$ cat config.mk
export PLATFORM = asap7
export DESIGN_NAME = ld_st_iq_age_scheduler
export DESIGN_NICKNAME = d
export VERILOG_FILES = /design/src/rtl/ld_st_iq_age_scheduler.sv
export SDC_FILE = /design/constraint.sdc
export NUM_CORES = 1
export LEC_CHECK = 0
export ABC_AREA = 1
export BUFFER_PORTS_ARGS = -buffer_cell BUFx2_ASAP7_75t_R
export CAP_MARGIN = 20
export CORE_MARGIN = 2.5
export CORE_UTILIZATION = 49
export CORNER = BC
export DETAILED_ROUTE_END_ITERATION = 16
export MAX_ROUTING_LAYER = M5
export PLACE_DENSITY = 0.88
export REMOVE_ABC_BUFFERS = 1
export SYNTH_ARGS = -nofsm -noshare
export SYNTH_HDL_FRONTEND = slang
export SYNTH_SLANG_ARGS = --single-unit
$ cat constraint.sdc
# times in ps, capacitances in fF
create_clock -name clk -period 120 [get_ports clk]
set_input_delay 12 -clock clk [delete_from_list [all_inputs] [get_ports clk]]
set_output_delay 12 -clock clk [all_outputs]
set_load 0.5 [all_outputs]
$ cat src/rtl/ld_st_iq_age_scheduler.sv
// ld_st_iq_age_scheduler: allocation and age-ordered issue control for the
// load/store issue queue. An age matrix orders resident entries; free entries
// are allocated lowest-index first and one eligible entry is selected per cycle.
// Optional macro LDST_OOO_LOAD_EN lets loads bypass older non-store entries;
// without it, issue is strictly in order.
module ld_st_iq_age_scheduler #(
    parameter int unsigned QUEUE_DEPTH = 4
) (
    input  logic                             clk,
    input  logic                             rst,
    input  logic                             dispatch_valid,
    input  logic                             dispatch_is_store,
    output logic                             dispatch_ready,
    input  logic [QUEUE_DEPTH-1:0]           rs_queue_valid_bits,
    input  logic [QUEUE_DEPTH-1:0]           rs_ready_bits,
    output logic                             rs_station_wen,
    output logic [$clog2(QUEUE_DEPTH)-1:0]   rs_station_waddr,
    output logic [$clog2(QUEUE_DEPTH)-1:0]   rs_station_raddr,
    output logic                             rs_station_complete,
    output logic                             issue_valid,
    input  logic                             issue_ready,
    output logic [$clog2(QUEUE_DEPTH):0]     occupancy
);

    localparam int unsigned AW = $clog2(QUEUE_DEPTH);

    // older[i][j] = 1 means entry j is older than entry i
    logic [QUEUE_DEPTH-1:0] older [QUEUE_DEPTH];
    logic [QUEUE_DEPTH-1:0] is_st;

    logic [QUEUE_DEPTH-1:0] free;
    logic [QUEUE_DEPTH-1:0] has_older_valid;
    logic [QUEUE_DEPTH-1:0] has_older_store;
    logic [QUEUE_DEPTH-1:0] eligible;
    logic                   waddr_found;

    // Age matrix and store flags: a new entry is younger than every valid entry
    always_ff @(posedge clk) begin
        if (rst) begin
            for (int unsigned i = 0; i < QUEUE_DEPTH; i++) begin
                older[i] <= '0;
            end
            is_st <= '0;
        end else if (rs_station_wen) begin
            for (int unsigned i = 0; i < QUEUE_DEPTH; i++) begin
                if (AW'(i) != rs_station_waddr) begin
                    older[i][rs_station_waddr] <= 1'b0;
                end
            end
            older[rs_station_waddr] <= rs_queue_valid_bits
                                       & ~(QUEUE_DEPTH'(1) << rs_station_waddr);
            is_st[rs_station_waddr] <= dispatch_is_store;
        end
    end

    // Allocation: lowest free index, occupancy popcount
    always_comb begin
        free             = ~rs_queue_valid_bits;
        dispatch_ready   = |free;
        rs_station_wen   = dispatch_valid & dispatch_ready;
        rs_station_waddr = '0;
        waddr_found      = 1'b0;
        occupancy        = '0;
        for (int unsigned i = 0; i < QUEUE_DEPTH; i++) begin
            if (free[i] && !waddr_found) begin
                rs_station_waddr = AW'(i);
                waddr_found      = 1'b1;
            end
            occupancy = occupancy + (AW+1)'(rs_queue_valid_bits[i]);
        end
    end

    // Eligibility: age comparisons are always masked by current valid bits
    always_comb begin
        for (int unsigned i = 0; i < QUEUE_DEPTH; i++) begin
            has_older_valid[i] = |(older[i] & rs_queue_valid_bits);
            has_older_store[i] = |(older[i] & rs_queue_valid_bits & is_st);
`ifdef LDST_OOO_LOAD_EN
            eligible[i] = rs_queue_valid_bits[i] & rs_ready_bits[i] &
                          (is_st[i] ? ~has_older_valid[i] : ~has_older_store[i]);
`else
            // older-store term is a subset of older-valid, so this is plain in-order
            eligible[i] = rs_queue_valid_bits[i] & rs_ready_bits[i] &
                          ~(has_older_valid[i] | has_older_store[i]);
`endif
        end
    end

    // Selection: oldest eligible entry (no eligible entry older than it)
    always_comb begin
        issue_valid         = |eligible;
        rs_station_raddr    = '0;
        for (int unsigned i = 0; i < QUEUE_DEPTH; i++) begin
            if (eligible[i] && !(|(older[i] & eligible))) begin
                rs_station_raddr = AW'(i);
            end
        end
        rs_station_complete = issue_valid & issue_ready;
    end

endmodule

==> results.md, run 1 <==
- The first detailed-routing pass took 4 iterations.
- The post-route fraction of the period consumed by the critical path is 136%.
- The startpoint identified for the worst register-to-register timing path is older[0][2].
- The source of the critical timing path is older[3][1].
- Clock-pin slew was measured on the worst setup and hold paths at 21 ps.
- In this run the tightest slew margin relative to its limit is 87.9%.
- The detailed router finished its first iteration with 11 violations.
- The worst-case setup slack after placement is -35.2 ps.
- Counting flops per register, the top entry is older.
- The type of the setup path with the least slack is reg2out.
- For this run, the number of Yosys warnings is 1.
- The net count of the finished layout is between 150 and 200.
- A synthesized cell averages 0.127 um2.
- Of the synthesized area, sequential elements account for between 30% and 40%.
- In the routed layout, each cell is associated on average with a via count of 5.14.
- The total half-perimeter wirelength after legalization and detailed placement is between 200 and 300 um.
- The repair_antennas step left the layout with diodes totalling 0.
- Setup repair after global routing could not meet its margin everywhere.
- The flip-flop count of the largest register after layout is 16.
- The checks that failed: negative setup slack.
- Of the total power, the share spent switching nets is 29.5%.
- After detailed routing, the average wire length per cell comes to 1.57 um.
- At the later pin of the worst-skew pair, clock insertion delay measures 33 ps.
- The number of primary I/O pins is 24.
- Clock tree synthesis found a total of 16 sinks.
- The count of cell types in the netlist is 33.
- The die boundary width is 10.5 um.
- Of the total power, combinational logic draws between 30 and 40%.
- Across the run, the number of max-cap violations was 0.
- Relative to the synthesized area, the layout overhead comes to 36.5%.
- The fraction of final layout cells with drive strength greater than 1 is 46.4%.
- The routed length on M3 is 150 um.
- Buffers placed on the I/O ports in this run total 22.
- The share of total power dissipated in sequential elements is 43.9%.
- The number of endpoints with negative hold slack in the final report was 0.
- The number of cells on the worst reg-to-reg path is 4.
- The number of setup violations in the final report is 6.
- The run finished, with violations left.
- After layout, the worst setup slack is -43.5 ps.
- The depth of the worst hold-timing path is 3.
- The clock network fraction of design power is roughly a quarter.
- The minimum hold slack is approximately 2.3 ps.
- The worst hold path begins at rst.
- Global routing finished with a remaining overflow of 0.
- The global-route usage over all layers is under 10%.
- In this run the static leakage power is 13.9 nW.
- The peak supply drop is 10.3 mV.
- The via count of the first global-routing pass is between 1,000 and 1,500.
- The worst setup path is captured at an output pin.
- The count of hold buffers inserted by post-cts repair is 0.
- The share of flip-flops with an asynchronous set or reset is 0%.
- The area of the die is 111 um2.
- The longest clock path from root to sink contains 2 buffers.
- The post-synthesis instance area is 14.9 um2.
- The final critical path time including I/O delays and setup is 164 ps.
- The type of the worst min-delay path is in2reg.
- The number of max-slew violations in the final report is 0.
- The power per unit of standard cell area is 23,500 mW/mm2.
- The startpoint type of the worst setup path is a register.
- The number of flip-flops and latches in the synthesized netlist is 16.
- The total area inside the core boundary comes to between 20 and 30 um2.
- At the worst endpoint, the required time is 108 ps.
- At the pin with the least slew margin, the transition time is a little under 40 ps.
- The internal power is 0.337 mW.
- The top achievable clock speed is 6120 MHz.
- The synthesized instance count is 118.
- The power spent charging and discharging nets is roughly 0.14 mW.
- The number of buffers added by the clock tree synthesis step is 3.
- The global-route wire length before repair is around 520 um.
- The routed length on M4 is 42 um.
- The die is 10.5 um tall.
- The H-tree depth is 1.
- The initial core utilization is between 50% and 60%.
- The remaining number of nets flagged by the antenna check after routing is 0.
- Summed over all layers, the routed wires come to 320 um.
- Data on the critical path arrives at its endpoint at 152 ps.
- The total vias in the final route is 1,049.
- The routability congestion estimate from global placement is 0.533.
- The CTS tree is built.
- The count of cells in the finished layout, fillers not included, comes to 204.
- The number of placed instances, taps included, is about 200.
- The number of core rows is 19.
- In the final routing, the length of wire on M2 measures 113 um.
- In this run the worst path has a maximum fanout of 3.
- The tree is rooted in a BUFx2.
- Entering global routing, the biggest net connects 11 pins.
- The final routed DRC violation total is 0.
- The worst clock skew on the final layout is 0 ps.
- In the final layout, the registers with the most flip-flops are older: 16 flops.
- The leading register cell type out of synthesis is DFFHQNx1.
[cells by family (layout without fill, tap and decap cells)]
| logic type | count (synthesis) | in the layout | share of synthesized area (%) |
|---|---|---|---|
| adder cells (fa/ha/maj) | 1 | 1 | 1.37 |
| AND/OR/NAND/NOR | 54 | 54 | 37.6 |
| flip-flops | 16 | 16 | 31.3 |
| AO/OA/AOI/OAI | 20 | 20 | 15.4 |
| XOR/XNOR | 2 | 2 | 2.15 |
| buffers and inverters | 25 | 73 | 12.2 |
[layout by cell type (no fill, tap or decap), drive strengths merged]
cell,instances
OR4,1
NAND3,2
XOR2,1
NAND2,23
AO21,6
INV,20
XNOR2,1
OAI22,4
OAI21,7
OR2,2
NOR2,15
AND4,2
BUF,53
NOR3,2
AOI21,3
DFFHQN,16
AND3,2
FA,1
AND2,5
[synth_stat cells (2+ instances only)]
library cell	count	area, um2
NOR2x1	14	1.22
NAND2x1	20	1.75
OAI21x1	7	0.816
AOI21x1	3	0.350
INVx1	15	0.656
BUFx6f	2	0.292
OAI22x1	4	0.583
NAND3x1	2	0.321
DFFHQNx1	16	4.67
BUFx2	2	0.146
OR2x2	2	0.175
NAND2x2	3	0.437
AO21x1	4	0.350
AO21x2	2	0.204
AND2x2	4	0.350
[routing by layer]
metal / GRT usage (%) / share of wire [%]
M7: - / 0
M6: - / 0
M5: 1.54 / 4.1
M4: 2.91 / 13
M3: 7.24 / 47
M2: 6.77 / 35
[critical path: stages, from the launching register on]
cell and delay [ps]:
DFFHQNx1 40, OR2x2 19, NAND2x1 10, NOR2x1 14
NOR2x2 13, AOI21x1 9, BUFx3 13
[repair_timing]
| action | in CTS | in global routing |
|---|---|---|
| pin swaps | 8 | 8 |
| endpoints found under the setup margin | 8 | 7 |
| gates resized for setup | 23 | 0 |
| setup buffers | 3 | 1 |
[through the flow]
stage	utilization [%]	area, um2	TNS [ps]	power [mW]
2_1_floorplan	-	14.2	0	0.285
3_3_place_gp	68.0	19.0	-232	0.347
3_5_place_dp	68.0	19.0	-277	0.349
4_1_cts	72.5	20.3	-191	0.482
5_1_grt	72.9	20.4	-223	0.496
6_report	72.9	20.4	-185	0.478
[area by class of cell]
class | instances | area [um2]
multi-input cells | 77 | 8.50
inverters | 20 | 1.17
fillers | 135 | 7.60
clock buffers | 4 | 0.335
repair buffers | 49 | 4.61
well taps | 38 | 1.11
flip-flops and latches | 16 | 4.67
[worst paths after layout]
kind	endpoint	slack (ps)
max	rs_station_complete	-44
min	older[0][3]	2
max reg2reg	older[0][2]	33
min reg2reg	older[1][2]	39
[power by group through the flow]
| stage | sequential (mW) | clock, mW | combinational, mW |
|---|---|---|---|
| finish | 0.210 | 0.121 | 0.148 |
| global placement | 0.218 | 0 | 0.129 |
| global route | 0.210 | 0.132 | 0.154 |
| detailed placement | 0.218 | 0 | 0.131 |
| CTS | 0.210 | 0.124 | 0.148 |
| floorplan | 0.218 | 0 | 0.0667 |
Note: power is estimated with default switching activity, not from simulation.
==> run 2, diff against run 1 <==
==> constraint.sdc (replaced) <==
# times in ps, capacitances in fF
create_clock -name clk -period 120 [get_ports clk]
set_input_delay 6 -clock clk [delete_from_list [all_inputs] [get_ports clk]]
set_output_delay 6 -clock clk [all_outputs]
set_load 0.5 [all_outputs]
==> results.md, run 2 (synthesis gave the netlist of run 1 again) <==
- The peak supply drop is 10.3 mV.
- For this design, the sink count on the clock tree is 16.
- The worst hold path belongs to the class in2reg.
- Across all hold checks on the routed design, the worst slack comes to 3.30 ps.
- For this run, the top clock speed supported by timing is between 6000 and 7000 MHz.
- In this run the deepest clock path goes through 2 buffers.
- In this run the critical register-to-register path is launched from older[2][0].
- The fraction of final layout cells with drive strength greater than 1 is 46.0%.
- The number of max-slew violations in the final report was 0.
- 24 I/O pins were placed.
- The type of the setup path with the least slack is reg2out.
- The number of placed instances with taps included is about 190.
- Clock tree synthesis selected as its root buffer the cell BUFx2.
- The highest cell delay on the worst timing path is about 41 ps.
- The arrival time reported for the critical path endpoint is 149 ps.
- The final routed DRC violation total is 0.
- Detailed placement finished with a half-perimeter wire length of 260 um.
- The initial DRC count is 1.
- The count of nets left with antenna violations once routing finished came out at 0.
- The worst hold path was traced through 4 stages.
- The area taken by flip-flops and latches is 4.67 um2.
- The number of core rows is 19.
- The global-route wire length before repair is between 500 and 600 um.
- The capture endpoint of the worst hold path is older[1][3].
- Setup violations remaining at the end of the flow were counted as 5.
- The depth of the most critical reg-to-reg path is 4.
- The area of the die is 111 um2.
- Dividing the detail-routed wire length by the instance count gives 1.53 um.
- At the worst endpoint, the required time is approximately 110 ps.
- The worst clock skew on the final layout is 0 ps.
- The max-capacitance violation count is 0.
- The die boundary width is 10.5 um.
- Among the stages of the critical path, the cell type that occurs most often is NAND2x1.
- The via count of the first global-routing pass is 1,139.
- The first TritonRoute pass finished after 2 iterations.
- Measured against its own limit, the worst slew margin works out to between 80% and 90%.
- At the end of the flow, the number of nets in the layout was 179.
- After routing, the total negative slack on setup checks comes to -138 ps.
- The final layout contains routed wiring with a total length of roughly 310 um.
- The number of buffers inserted by port buffering is 22.
- The core box area is 28.0 um2.
- The post-route fraction of the period consumed by the critical path is 129%.
- The power per unit of standard cell area is 22,300 mW/mm2.
- The register with the most flip-flops in the layout has 16 of them.
- The worst register-to-register path ends at older[2][0].
- Of all nets on the critical path, the largest fanout is 2.
- Traced cell by cell, the critical path runs through INVx1, NAND2x1, NAND2x1, NOR3x1, NOR2x1, NAND2x1, BUFx3.
- The worst setup path is launched from a register.
- The beginning of the worst hold path is rs_queue_valid_bits[3].
- The run finished, with violations left.
- The library cells used most frequently in the layout, excluding fill and tap cells, are BUFx3, NAND2x1, BUFx2.
- In the final routing, the length of wire on M2 measures 105 um.
- The global-route usage over all layers is about 4.8%.
- The worst-case setup slack after placement is -20.3 ps.
- Leaving out fill and tap cells, the most frequent cell in the layout is BUFx3.
- Setup repair after global routing could not meet its margin everywhere.
- The checks that failed: negative setup slack.
- In the final layout, the registers with the most flip-flops are older: 16 flops.
- The cell type of the slowest stage on the worst timing path is DFFHQNx1.
- In the final layout, the multi-input gates occupy 8.50 um2.
- At the pin with the least slew margin, the transition time is 37.2 ps.
- STA classifies the critical path endpoint as an output pin.
- The number of endpoints with negative hold slack in the final report was 0.
- The die is 10.5 um tall.
- After detailed routing, the number of vias per cell comes to 5.40.
- Entering global routing, the biggest net connects 11 pins.
- The fill cell instance count of the final layout is 143.
- The number of antenna diodes is 0.
- The congestion estimate from routability-driven global placement came to 0.532.
- In this run the number of H-tree levels came out at 1.
- The initial core utilization is 53.4%.
- The clock-pin slew on the worst setup and hold paths is ~20 ps.
- The leakage dissipation is 13.5 nW.
- The total chip power is 0.449 mW.
- The number of buffers added by the clock tree synthesis step is 3.
- The top register by number of flip-flops is older.
- The routed length on M3 is 149 um.
- Summed over all nets, wire length on M4 after detailed routing comes to 43 um.
- Setup slack on the worst reg-to-reg path comes out at 28 ps.
- The aggregate global routing overflow is 0.
- The final critical path time including I/O delays and setup is 155 ps.
- Relative to the synthesized area, the layout overhead comes to 34.6%.
- The count of cells in the finished layout, fillers not included, comes to approximately 200.
- After layout, the worst setup slack is -35.1 ps.
- At the later pin of the worst-skew pair, clock insertion delay measures ~32 ps.
- The CTS tree is built.
- The total vias in the final route is ~1,100.
-- run 2: layout make-up --
cell class	instances	area share [%]
Multi-Input combinational cell	77	42.3
Sequential cell	16	23.2
Timing Repair Buffer	47	21.9
Inverter	20	5.95
Tap cell	38	5.52
Clock buffer	3	1.09
-- run 2: repair_timing --
item,CTS,global route
pin swaps,8,12
endpoints found under the hold margin,2,0
resized for setup,21,1
hold buffers,2,0
setup buffers,5,3
setup endpoints to repair,6,5
-- run 2: worst max path at each step --
stage / to / from / slack [ps]
global route: issue_valid / older[0][3] / -42
floorplan: rs_station_complete / older[3][1] / 16
CTS: rs_station_complete / older[0][3] / -36
finish: issue_valid / older[0][3] / -35
global placement: occupancy[1] / rs_queue_valid_bits[1] / -17
detailed placement: occupancy[1] / rs_queue_valid_bits[1] / -20
-- run 2: per-stage QoR --
stage	utilization (%)	area, um2
4_1_cts	70.8	19.8
5_1_grt	71.8	20.1
3_5_place_dp	65.7	18.4
3_3_place_gp	65.7	18.4
2_1_floorplan	-	14.2
6_report	71.8	20.1
-- run 2: critical path, delay by kind of cell, from the launching register on --
| family | cells | cell delay (ps) |
|---|---|---|
| and+or+nand+nor | 5 | 54 |
| DFF | 1 | 41 |
| buffers and inverters | 2 | 22 |
-- run 2: report_power, final --
group          switching, mW  internal [mW]
clock                 0.0605         0.0341
sequential           0.00351          0.207
combinational         0.0697         0.0739
total                  0.134          0.315
-- run 2: per-layer routing --
metal  vias up  global-route usage [%]  share of wire (%)
M1         452                       -                  -
M2         572                    6.67                 34
M3          50                    7.41                 48
M4          11                    2.73                 14
M5           0                    1.10                2.9
M6           0                       -                  0
M7           -                       -                  0
==> run 3, diff against run 2 <==
ABC_AREA = not set   (was 1)
CORE_UTILIZATION = 47   (was 49)
PLACE_DENSITY = 0.87   (was 0.88)
==> results.md, run 3 <==
- Across every metal layer, demand over resource in global routing totals around 4.6%.
- For this design the ratio of total power to cell area is 26,300 mW/mm2.
- The number of setup violations in the final report is 5.
- Entering global routing, the biggest net connects 11 pins.
- For this block, wires on M2 add up to 129 um.
- CTS built an H-tree with a depth of 1.
- The fraction of final layout cells with drive strength greater than 1 is 56.2%.
- The cell count after synthesis came out at slightly below 100.
- The actual transition at the worst max-transition pin is 33.1 ps.
- In the routed design, unresolved DRC markers number 0.
- In the layout the commonest cells are BUFx3, BUFx2, DFFHQNx1.
- The power share of the combinational group is between 20% and 30%.
- The die boundary width is 10.3 um.
- The type of the setup path with the least slack is reg2out.
- M2 is the most crowded layer.
- The mean number of vias per cell is 6.05.
- The adder and majority gate portion of the synthesized area is 1.56%.
- The path class of the tightest hold or removal check is in2reg.
- The register with the most flip-flops in the layout has 16 of them.
- The M3 track utilization from global routing is about 6.3%.
- The fill cell instance count of the final layout is 126.
- The flow ran to the end, but the final reports show violations.
- The largest registers in the layout are older: 16 flops.
- Per report_power, the sequential group accounts for 45.2% of the total.
- The first detailed-routing pass took 4 iterations.
- The clock sink count is 16.
- Setup repair after global routing could not meet its margin everywhere.
- Of the total power, the clock network draws 25.6%.
- The final-stage net count is 152.
- At the worst endpoint, the required time is 114 ps.
- The worst clock skew on the final layout is 0 ps.
- STA classifies the critical path endpoint as an output pin.
- The leading register cell type out of synthesis is DFFHQNx1.
- The arrival time reported for the critical path endpoint is 165 ps.
- The via count of the first global-routing pass was 1,027.
- The routed length on M4 is 32 um.
- The synthesized design devotes to its leading area cell type a little over a third of total area.
- The count of cell types in the netlist is 30.
- Of the total power, the share spent switching nets is 27.1%.
- In the synthesized netlist the async set-or-reset flop fraction comes to 0%.
- After Yosys synthesis, and, or, nand and nor cells account for a little under a quarter of the synthesized area.
- The remaining number of nets flagged by the antenna check after routing is 0.
- The number of endpoints with negative hold slack in the final report is 0.
- The final critical path takes up 142% of the cycle.
- For the worst-skew pair, the clock arrives at the later sink with an insertion delay of 33 ps.
- From bottom edge to top edge, the die measures around 10 um.
- Across all layers, the routed design uses 1,046 vias.
- In this run the power spent charging and discharging nets is roughly 0.13 mW.
- For this run, the number of Yosys warnings is 1.
- The max-capacitance violation count is 0.
- The initialized floorplan defines 18 standard-cell rows.
- After layout, the design draws a total of about 0.47 mW.
- Synthesis inferred 16 register bits.
- The area of the die is 106 um2.
- Static timing analysis puts the maximum clock frequency at 5850 MHz.
- The number of buffers on the longest clock path is 2.
- The signed area change from the synthesized netlist to the final layout is 35.9%.
- The register with the most flip-flops in the final layout is older.
- After synthesis, the most frequently instantiated cells are DFFHQNx1, INVx1, OA21x2, OR3x1.
- The routability congestion estimate from global placement is 0.495.
- Global routing consumed, on the M2 layer, 7.86% of the routing resources.
- Once routing completed, OpenROAD measured the worst setup slack at -50.9 ps.
- The area fraction in compound gates after synthesis is 25.5%.
- The total wire length after detailed routing is about 310 um.
- The total area inside the core boundary comes to 25.5 um2.
- In the detailed route, the total length drawn on M3 is 140 um.
- After synthesis, the cell types taking the most area are DFFHQNx1, OA21x2, OA222x2.
- The M4 track demand over resource in global routing is under 10%.
- The largest area contributor in the netlist is DFFHQNx1.
- The first global-routing pass estimated a little under 500 um of wire.
- The count of buffers added on input and output ports is 22.
- The checks that failed: negative setup slack.
- Pin placement for this block handled 24 I/O pins.
- Summed over all failing endpoints, the final setup total negative slack is -187 ps.
- Summing every instance area after synthesis gives 13.1 um2.
- The final critical path time including I/O delays and setup is 171 ps.
- Along the worst path, the maximum fanout reaches 3.
- The number of antenna diodes in the final layout is 0.
- The wire length per cell is 1.80 um.
- The peak supply drop is 10.4 mV.
- Yosys instantiated no cell more often than DFFHQNx1.
- The number of max-slew violations in the final report is 0.
- After legalization and detailed placement, the total HPWL measured 250 um.
- The portion of the post-synthesis area used by sequential elements is 35.6%.
- For this configuration, the core starts out at a cell density of 51.4%.
- The leakage dissipation is 11.8 nW.
- The worst setup path is launched from a register.
- The initial DRC count is 36.
- The number of buffers added by the clock tree synthesis step is 3.
- The CTS tree is built.
- The main combinational cell family by area after synthesis is compound AO/OA/AOI/OAI gates.
- After global routing the overflow that remains totals 0.
- The root buffer cell chosen for the clock tree is BUFx2.
- The worst pin sits at a relative slew slack of approximately 90%.
- The post-synthesis area per instance is 0.135 um2.
- The internal power is 0.341 mW.
- The library cell used most frequently in the layout, excluding fill and tap cells, is BUFx3.
- After clock tree synthesis, the clock-pin slew on the worst setup and hold paths is 21 ps.
- The synthesized netlist devotes 2.45% of its cell area to XOR and XNOR gates.
## run 3: worst paths after layout
path	start	endpoint	slack (ps)	depth (start not counted)
setup / recovery	older[2][3]	rs_station_complete	-51	4
hold / removal	dispatch_valid	older[0][2]	3	3
setup reg to reg	older[2][3]	older[2][3]	30	3
hold reg to reg	older[0][0]	older[0][0]	40	1
## run 3: cells by family (layout without fill, tap and decap cells)
kind of cell | after synthesis | count (layout)
xor gates and xnor gates | 2 | 2
and+or+nand+nor | 33 | 33
AOI/OAI and AO/OA | 27 | 27
DFF | 16 | 16
adders and majority gates | 1 | 1
buffers and inverters | 18 | 58
## run 3: stage by stage
step                      utilization (%)  hold WS [ps]  setup slack (ps)  instance area, um2  std cells
after floorplan                         -         0.734             0.676                12.3         90
after global placement               64.2          23.6             -21.4                16.3        164
after detailed placement             64.2          24.1             -25.0                16.3        164
after CTS                            69.3          1.64             -52.1                17.6        173
after global routing                 69.9          1.81             -55.4                17.8        173
final                                69.9          2.54             -50.9                17.8        173
## run 3: cell type report
type	instances	area [um2]	area share, %
multi-input cells	63	7.06	39.7
flip-flops and latches	16	4.67	26.2
repair buffers	43	3.94	22.1
well taps	36	1.05	5.90
inverters	11	0.744	4.18
clock buffers	4	0.335	1.89
## run 3: critical path, cell delays in order (launching register included)
cell and delay (ps):
DFFHQNx1 43, OA222x2 29, AO32x1 25, OA31x2 24, BUFx3 12
## run 3: repair_timing
action                     4_1_cts  5_1_grt
setup endpoints to repair        7        6
setup buffers                    3        0
resized for setup               18        2
pin swaps                        6        5
hold buffers                     2        0
hold endpoints to repair         4        0
## run 3: power groups by stage
stage               clock network (mW)  registers [mW]  logic (mW)
floorplan                            0           0.219      0.0634
global placement                     0           0.219       0.119
detailed placement                   0           0.219       0.120
CTS                              0.121           0.211       0.136
global route                     0.127           0.211       0.142
finish                           0.120           0.211       0.137
## run 3: metal layers
| layer | vias to the layer above | part of all wire [%] |
|---|---|---|
| M1 | 416 | - |
| M2 | 560 | 41 |
| M3 | 58 | 45 |
| M4 | 12 | 10 |
| M5 | 0 | 2.9 |
| M6 | 0 | 0 |
| M7 | - | 0 |
